File: src/rtl/cpu_control_fsm.sv
// cpu_control_fsm: multi-cycle FETCH/DECODE/EXECUTE/WRITEBACK controller owning pc and IR, driving ALU and regfile controls.
module cpu_control_fsm #(
  parameter logic [31:0] PC_RESET = 32'd0,
  parameter logic [31:0] PC_STEP = 32'd1
) (
  input  logic        clk,
  input  logic        rst,
  input  logic [31:0] instr,
  input  logic        instr_valid,
  input  logic        zero,
  output logic [31:0] pc,
  output logic        instr_req,
  output logic [3:0]  aluSel,
  output logic [3:0]  rs_addr,
  output logic [3:0]  rt_addr,
  output logic [3:0]  rd_addr,
  output logic [15:0] imm,
  output logic        b_imm_sel,
  output logic        reg_we,
  output logic        halted,
  output logic        illegal
);
  typedef enum logic [2:0] {FETCH, DECODE, EXECUTE, WRITEBACK, HALT} state_t;
  state_t state;
  logic [31:0] ir;
  logic [3:0] op, nop;
  assign op = ir[31:28];
  assign nop = instr[31:28];
  assign rd_addr = ir[27:24];
  assign rs_addr = ir[23:20];
  assign rt_addr = ir[19:16];
  assign imm = ir[15:0];
  // Control outputs are loaded on the FETCH edge so they are valid throughout DECODE..WRITEBACK.
  always_ff @(posedge clk) begin
    if (rst) begin
      state <= FETCH;
      pc <= PC_RESET;
      ir <= '0;
      instr_req <= 1'b1;
      aluSel <= 4'd0;
      b_imm_sel <= 1'b0;
      reg_we <= 1'b0;
      halted <= 1'b0;
      illegal <= 1'b0;
    end else begin
      case (state)
        FETCH: if (instr_valid) begin
          state <= DECODE;
          ir <= instr;
          pc <= pc + PC_STEP;
          instr_req <= 1'b0;
          aluSel <= nop <= 4'd12 ? nop : 4'd0;
          b_imm_sel <= nop == 4'd8 || nop == 4'd9;
        end
        DECODE: begin
          state <= op == 4'd0 || op == 4'd13 ? FETCH : op >= 4'd14 ? HALT : EXECUTE;
          instr_req <= op == 4'd0 || op == 4'd13;
          halted <= op >= 4'd14;
          illegal <= op == 4'd14;
          if (op == 4'd13) pc <= {16'd0, ir[15:0]};
        end
        EXECUTE: if (op == 4'd10 || op == 4'd11) begin
          state <= FETCH;
          instr_req <= 1'b1;
          aluSel <= 4'd0;
          b_imm_sel <= 1'b0;
          if (zero) pc <= pc + {{16{ir[15]}}, ir[15:0]};
        end else begin
          state <= WRITEBACK;
          reg_we <= 1'b1;
        end
        WRITEBACK: begin
          state <= FETCH;
          instr_req <= 1'b1;
          reg_we <= 1'b0;
          aluSel <= 4'd0;
          b_imm_sel <= 1'b0;
        end
        HALT: state <= HALT;
        default: begin
          state <= FETCH;
          instr_req <= 1'b1;
          aluSel <= 4'd0;
          b_imm_sel <= 1'b0;
          reg_we <= 1'b0;
        end
      endcase
    end
  end
endmodule
File: config.mk
export PLATFORM = asap7
export DESIGN_NAME = cpu_control_fsm
export DESIGN_NICKNAME = d
export VERILOG_FILES = /design/src/rtl/cpu_control_fsm.sv
export SDC_FILE = /design/constraint.sdc
export NUM_CORES = 1
export LEC_CHECK = 0
export BUFFER_PORTS_ARGS = -buffer_cell BUFx2_ASAP7_75t_R
export CAP_MARGIN = 15
export CORE_ASPECT_RATIO = 1.2
export CORE_MARGIN = 2
export CORE_UTILIZATION = 64
export CORNER = WC
export CTS_CLUSTER_DIAMETER = 10
export CTS_CLUSTER_SIZE = 16
export DETAILED_ROUTE_END_ITERATION = 6
export GPL_TIMING_DRIVEN = 0
export PLACE_DENSITY = 0.95
export SETUP_SLACK_MARGIN = 2.0
export SYNTH_ARGS = -nofsm -noshare
export SYNTH_HDL_FRONTEND = slang
export SYNTH_SLANG_ARGS = --single-unit
export TNS_END_PERCENT = 30
File: constraint.sdc
# times in ps, capacitances in fF
create_clock -name clk -period 1946 [get_ports clk]
set_input_delay 0 -clock clk [delete_from_list [all_inputs] [get_ports clk]]
set_output_delay 0 -clock clk [all_outputs]
set_load 0.5 [all_outputs]
Word level (Yosys, flattened, before mapping)
Cells that the tools add are included.

word-level totals
  logic and storage cells = 65
  bits of input ports = 36
  latch bits = 0
  RAM bits = 0
  flip-flop bits (word level) = 76
  output and inout bits = 69
  memories = 0
  ROM bits = 0

cells by class
  order comparisons = 2
  divide/modulo/power cells = 0
  multipliers = 0
  shift-type cells = 0
  reductions and logical operators = 13
  multiplexer cells = 22
  equal/unequal tests = 14
  bitwise operators = 3
  add/subtract/negate cells = 2

operator list
  cell                                                              number
  32-bit two-way mux                                                4
  32-bit case mux with 3 select lines                               1
  32-bit by 1-bit adder with 32-bit output (second input constant)  1
  32-bit adder                                                      1
  4-bit == test (second input constant)                             6
  4-bit two-way mux                                                 3
  3-bit case mux with 4 select lines                                1
  4-bit case mux with 3 select lines                                1
  2-bit != test (second input constant)                             5
  3-bit two-way mux                                                 3
  3-bit AND reduction                                               2
  1-bit two-way mux                                                 5
  5-bit AND reduction                                               1
  4-bit greater-or-equal comparator (second input constant)         1
  4-bit <= comparator (second input constant)                       1
  4-bit logical NOT                                                 1
  1-bit case mux with 4 select lines                                1
  2-bit AND reduction                                               2
  3-bit by 1-bit == test with 1-bit output (second input constant)  1
  3-bit by 2-bit == test with 1-bit output (second input constant)  1
  3-bit == test (second input constant)                             1
  3-bit logical NOT                                                 1
  1-bit logical OR                                                  3
  1-bit inverter                                                    3
  other kinds (6)                                                   6

Longest topological paths before layout
  depth after elaboration = 4
  gate-level depth with buffers = 16
  mapped depth without buffers = 12

Least setup slack after synthesis
No wires, ideal clock.

  kind = flip-flop to flip-flop
  from = register state[2]
  to = register pc[24]
  stages on the path, launching flop included = 16
  arrival time = 726.1 ps
  setup slack = 1192.3 ps
  buffers on the path = 3
  cells stage by stage = DFFHQNx1 > NAND2x1 > BUFx6f > OR3x2 > FAx1 > OA21x2 > AO32x1 > AO221x1 > AO31x2 > AO21x1 > BUFx3 > AO221x1 > OA211x2 > XNOR2x1 > AO32x1 > BUFx2

between the ends
  longest elaborated chain between the ends = 3

ends and longest elaborated chain
  element                                                                 line  RTL
  from (decl)                                                             24    state_t state;
  from (signal assigned)                                                  56    state <= op == 4'd0 || op == 4'd13 ? FETCH : op >= 4'd14 ? HALT : EXECUTE;
  3-bit by 2-bit == test with 1-bit output, or another cell as far along  46    case (state)
  2-bit != test (no line) / 3-bit nonzero test (equally long branches)    --
  5-bit AND reduction (no line)                                           --
  to (signal assigned)                                                    50    pc <= pc + PC_STEP;
  to (signal assigned)                                                    60    if (op == 4'd13) pc <= {16'd0, ir[15:0]};
  to (signal assigned)                                                    67    if (zero) pc <= pc + {{16{ir[15]}}, ir[15:0]};
  to (decl)                                                               11    output logic [31:0] pc,

Parallel ways exist; a longest one is shown, timed or not.
A chain may end at the register's enable or synchronous reset.

Final worst setup path
Ends and elaborated chain as after synthesis.

==> reports/results.md <==
| Parameter | This run | Unit |
| --- | --- | --- |
| DP HPWL | 1.99 | mm |
| Ports | 105 | - |
| Overall global routing resource usage | 12.0 | % |
| Maximum resistive drop on vdd | 0.457 | mV |
| Area fraction in compound gates after synthesis | 33.9 | % |
| Leading area contributor after synthesis | DFFHQNx1_ASAP7_75t_R | - |
| Leakage | 1650 | nW |
| Number of hold-repair buffers added at the cts stage | 73 | - |
| Number of register bits inferred by synthesis | 76 | - |
| Actual transition at the worst max-transition pin | 129 | ps |
| Clock-pin transition on the worst setup and hold timing paths | 48 | ps |
| Initial DRT Pass Iterations | 5 | - |
| Final setup violation count | 0 | - |
| Remaining antenna violation count after routing | 0 | - |
| Final routed wirelength across all metal layers | 2.80 | mm |
| Gpl congestion | 0.628 | - |
| Maximum number of pins on one net before global-route repair | 18 | - |
| Buffer count from post-CTS setup fixing | 0 | - |
| Minimum clock period | 825 | ps |
| Timing-limited maximum frequency | 1.21 | GHz |
| Ratio of cells with drive above 1 in the final layout | 49.3 | % |
| RSZ-0062 raised after global routing | false | - |
| First-pass GRT wire length | 4.33 | mm |
| Data arrival at the endpoint of the critical path | 908 | ps |
| CP required | 2028 | ps |
| Core region area | 153 | sq um |
| Via count of the first global-routing pass | 8722 | - |
| # DRC | 0 | - |
| Xor and xnor fraction of the mapped netlist area | 3.84 | % |
| Area share of fa/ha/maj cells after synthesis | 1.64 | % |
| Effective utilization at floorplan | 65.6 | % |
| Final cell count without fillers | 1204 | - |
| Number of slew-limit violations in the final report | 0 | - |
| Layout net count | 1136 | - |
| Cells on worst reg2reg path | 15 | - |
| Worst Slack Setup Final | 1121 | ps |
| Worst Setup End Kind | flop | - |
| Result of the run | complete, no violations | - |
| Number of warnings issued by yosys | 1 | - |
| Relative area change from synthesis to final layout | 18.6 | % |
| Startpoint Class | flop | - |
| Hold-critical path depth | 6 | - |
| Synthesized area | 101 | sq um |
| Count of clock tree sinks | 76 | - |
| Vias | 9583 | - |
| Top cells by area, synth | DFFHQNx1_ASAP7_75t_R, AO21x1_ASAP7_75t_R, BUFx2_ASAP7_75t_R | - |
| Number of cell rows | 50 | - |
| Fraction of synthesized cell area taken by the top area cell type | 22.1 | % |
| Final critical-path share of the clock period | 42.4 | % |
| Die outline area | 274 | sq um |
| Count of input and output buffers | 103 | - |
| Inserted Clock Buffers | 9 | - |
| Final setup skew | 8.94 | ps |
| Number of DRC markers after the initial detailed-route iteration | 289 | - |
| Clock tree from TritonCTS | built | - |
| Drt wl/cell | 2.33 | um |
| Post-Syn Nets | 947 | - |
| Synth unique cells | 45 | - |
| Via/cell ratio | 7.96 | - |
| Floorplan die width | 15.4 | um |
| Gate count after technology mapping | 910 | - |
| Dominant combinational cell family by area after synthesis | compound AO/OA/AOI/OAI gates | - |
| # H-tree levels | 3 | - |
| Number of antenna repair diodes | 0 | - |
| Setup Crit Path Kind | flop to flop | - |
| Power density cells | 921 | nW/um^2 |
| Multi-input logic area | 63.8 | sq um |
| Library cell used as clock root buffer | BUFx4_ASAP7_75t_R | - |
| Worst-case setup slack after placement | 1143 | ps |
| Leading cell type in the layout, fill and taps excluded | BUFx2_ASAP7_75t_R | - |
| Fraction of the yosys area taken by sequential cells | 22.1 | % |
| Fin Setup TNS | 0 | ps |
| Class of the worst hold path | input pin to flop | - |
| Longest Clk Path Bufs | 2 | - |
| Most used cells in the layout excluding fill and tap cells | BUFx2_ASAP7_75t_R, AO21x1_ASAP7_75t_R, INVx1_ASAP7_75t_R | - |
| Chip Height | 17.7 | um |
| Final Hold Fails | 0 | - |
| Cts repair resizes | 0 | - |
| Latest clock arrival within the worst-skew pair | 101 | ps |
| FF+latch area | 22.2 | sq um |
| Simple logic cell fraction of the synthesized area | 24.1 | % |
| Total congestion overflow | 0 | - |
| Total placed cells including tap cells | 1113 | - |
| Largest driver fanout on the critical path | 10 | - |
| Number of violations of the max-capacitance limit | 0 | - |
| Fill count | 720 | - |
| Max-slew headroom | 59.6 | % |
| Core Util, Final | 77.9 | % |
| Synth Area per Inst | 0.110 | sq um |
[Yosys cell counts, drive strengths merged]
cell type / number
XNOR2: 23
NOR2: 45
OAI21: 17
NOR3: 3
OR3: 32
BUF: 136
OA31: 4
AO211: 2
OR2: 15
MAJ: 11
DFFHQN: 76
AO21: 111
AND2: 36
NAND2: 45
OR4: 22
AOI22: 1
FA: 1
AND5: 8
OAI22: 4
AND3: 35
NAND3: 2
AOI211: 9
INV: 93
AO33: 2
AO32: 18
XOR2: 1
AOI21: 20
AO31: 3
OA211: 62
OR5: 4
AO221: 6
AND4: 14
AOI221: 1
AO22: 2
OA21: 46
[per-stage QoR]
stage                     total power, mW  area [sq um]  hold WS, ps
after global routing                0.113           119         3.13
after detailed placement           0.0819           111         65.1
final                               0.110           119         8.02
after global placement             0.0815           111         64.2
after floorplan                    0.0737           101         23.0
after CTS                           0.109           119        0.164
[worst paths after layout]
path	from	to	slack, ps
max reg2reg	state[2]	pc[24]	1121
min	instr[30]	aluSel[3]	8
max	state[2]	pc[24]	1121
min reg2reg	reg_we	reg_we	99
[critical path, cell delays in order, from the launching register on]
cell	delay (ps)
DFFHQNx1_ASAP7_75t_R	126
NAND2x1_ASAP7_75t_R	42
BUFx6f_ASAP7_75t_R	44
OR3x2_ASAP7_75t_R	62
FAx1_ASAP7_75t_R	69
OA21x2_ASAP7_75t_R	54
AO32x1_ASAP7_75t_R	44
AO221x1_ASAP7_75t_R	57
AO31x2_ASAP7_75t_R	42
AO21x1_ASAP7_75t_R	30
BUFx3_ASAP7_75t_R	38
AO221x1_ASAP7_75t_R	53
OA211x2_ASAP7_75t_R	47
XNOR2x1_ASAP7_75t_R	32
AO32x1_ASAP7_75t_R	36
BUFx2_ASAP7_75t_R	27
[cells by family (layout without fill, tap and decap cells)]
family	after synthesis	in the layout
xor+xnor	24	24
buf+inv	229	423
simple gates	261	261
flops	76	76
fa+ha+maj	12	12
compound gates	308	308
[routing by layer]
layer / vias to the layer above / routed length (um) / global-route usage [%]
M1: 3520 / - / -
M2: 5013 / 811 / 23.0
M3: 910 / 1490 / 27.3
M4: 132 / 388 / 3.69
M5: 6 / 105 / 3.18
M6: 2 / 1 / 0.0222
M7: - / 4 / 0.165
[flip-flops by register name (all words and copies together), names as in the netlist]
name       cells
ir            32
b_imm_sel      1
instr_req      1
state          3
illegal        1
halted         1
reg_we         1
aluSel         4
pc            32
[where the power goes]
group / leakage, nW / internal [mW] / switching [mW]
clock network: 30.9 / 0.00918 / 0.0172
logic: 1420 / 0.0198 / 0.0197
registers: 206 / 0.0400 / 0.00224
[cell type report]
class                      instances  share of cell area [%]
multi-input combinational        605                    53.5
sequential                        76                    18.6
timing repair buffer             178                    10.9
buffer                           136                    8.73
inverter                          93                    3.47
tap                              100                    2.45
clock inverter                     7                    1.61
clock buffer                       9                   0.770
Power figures use the tool's default switching activity.
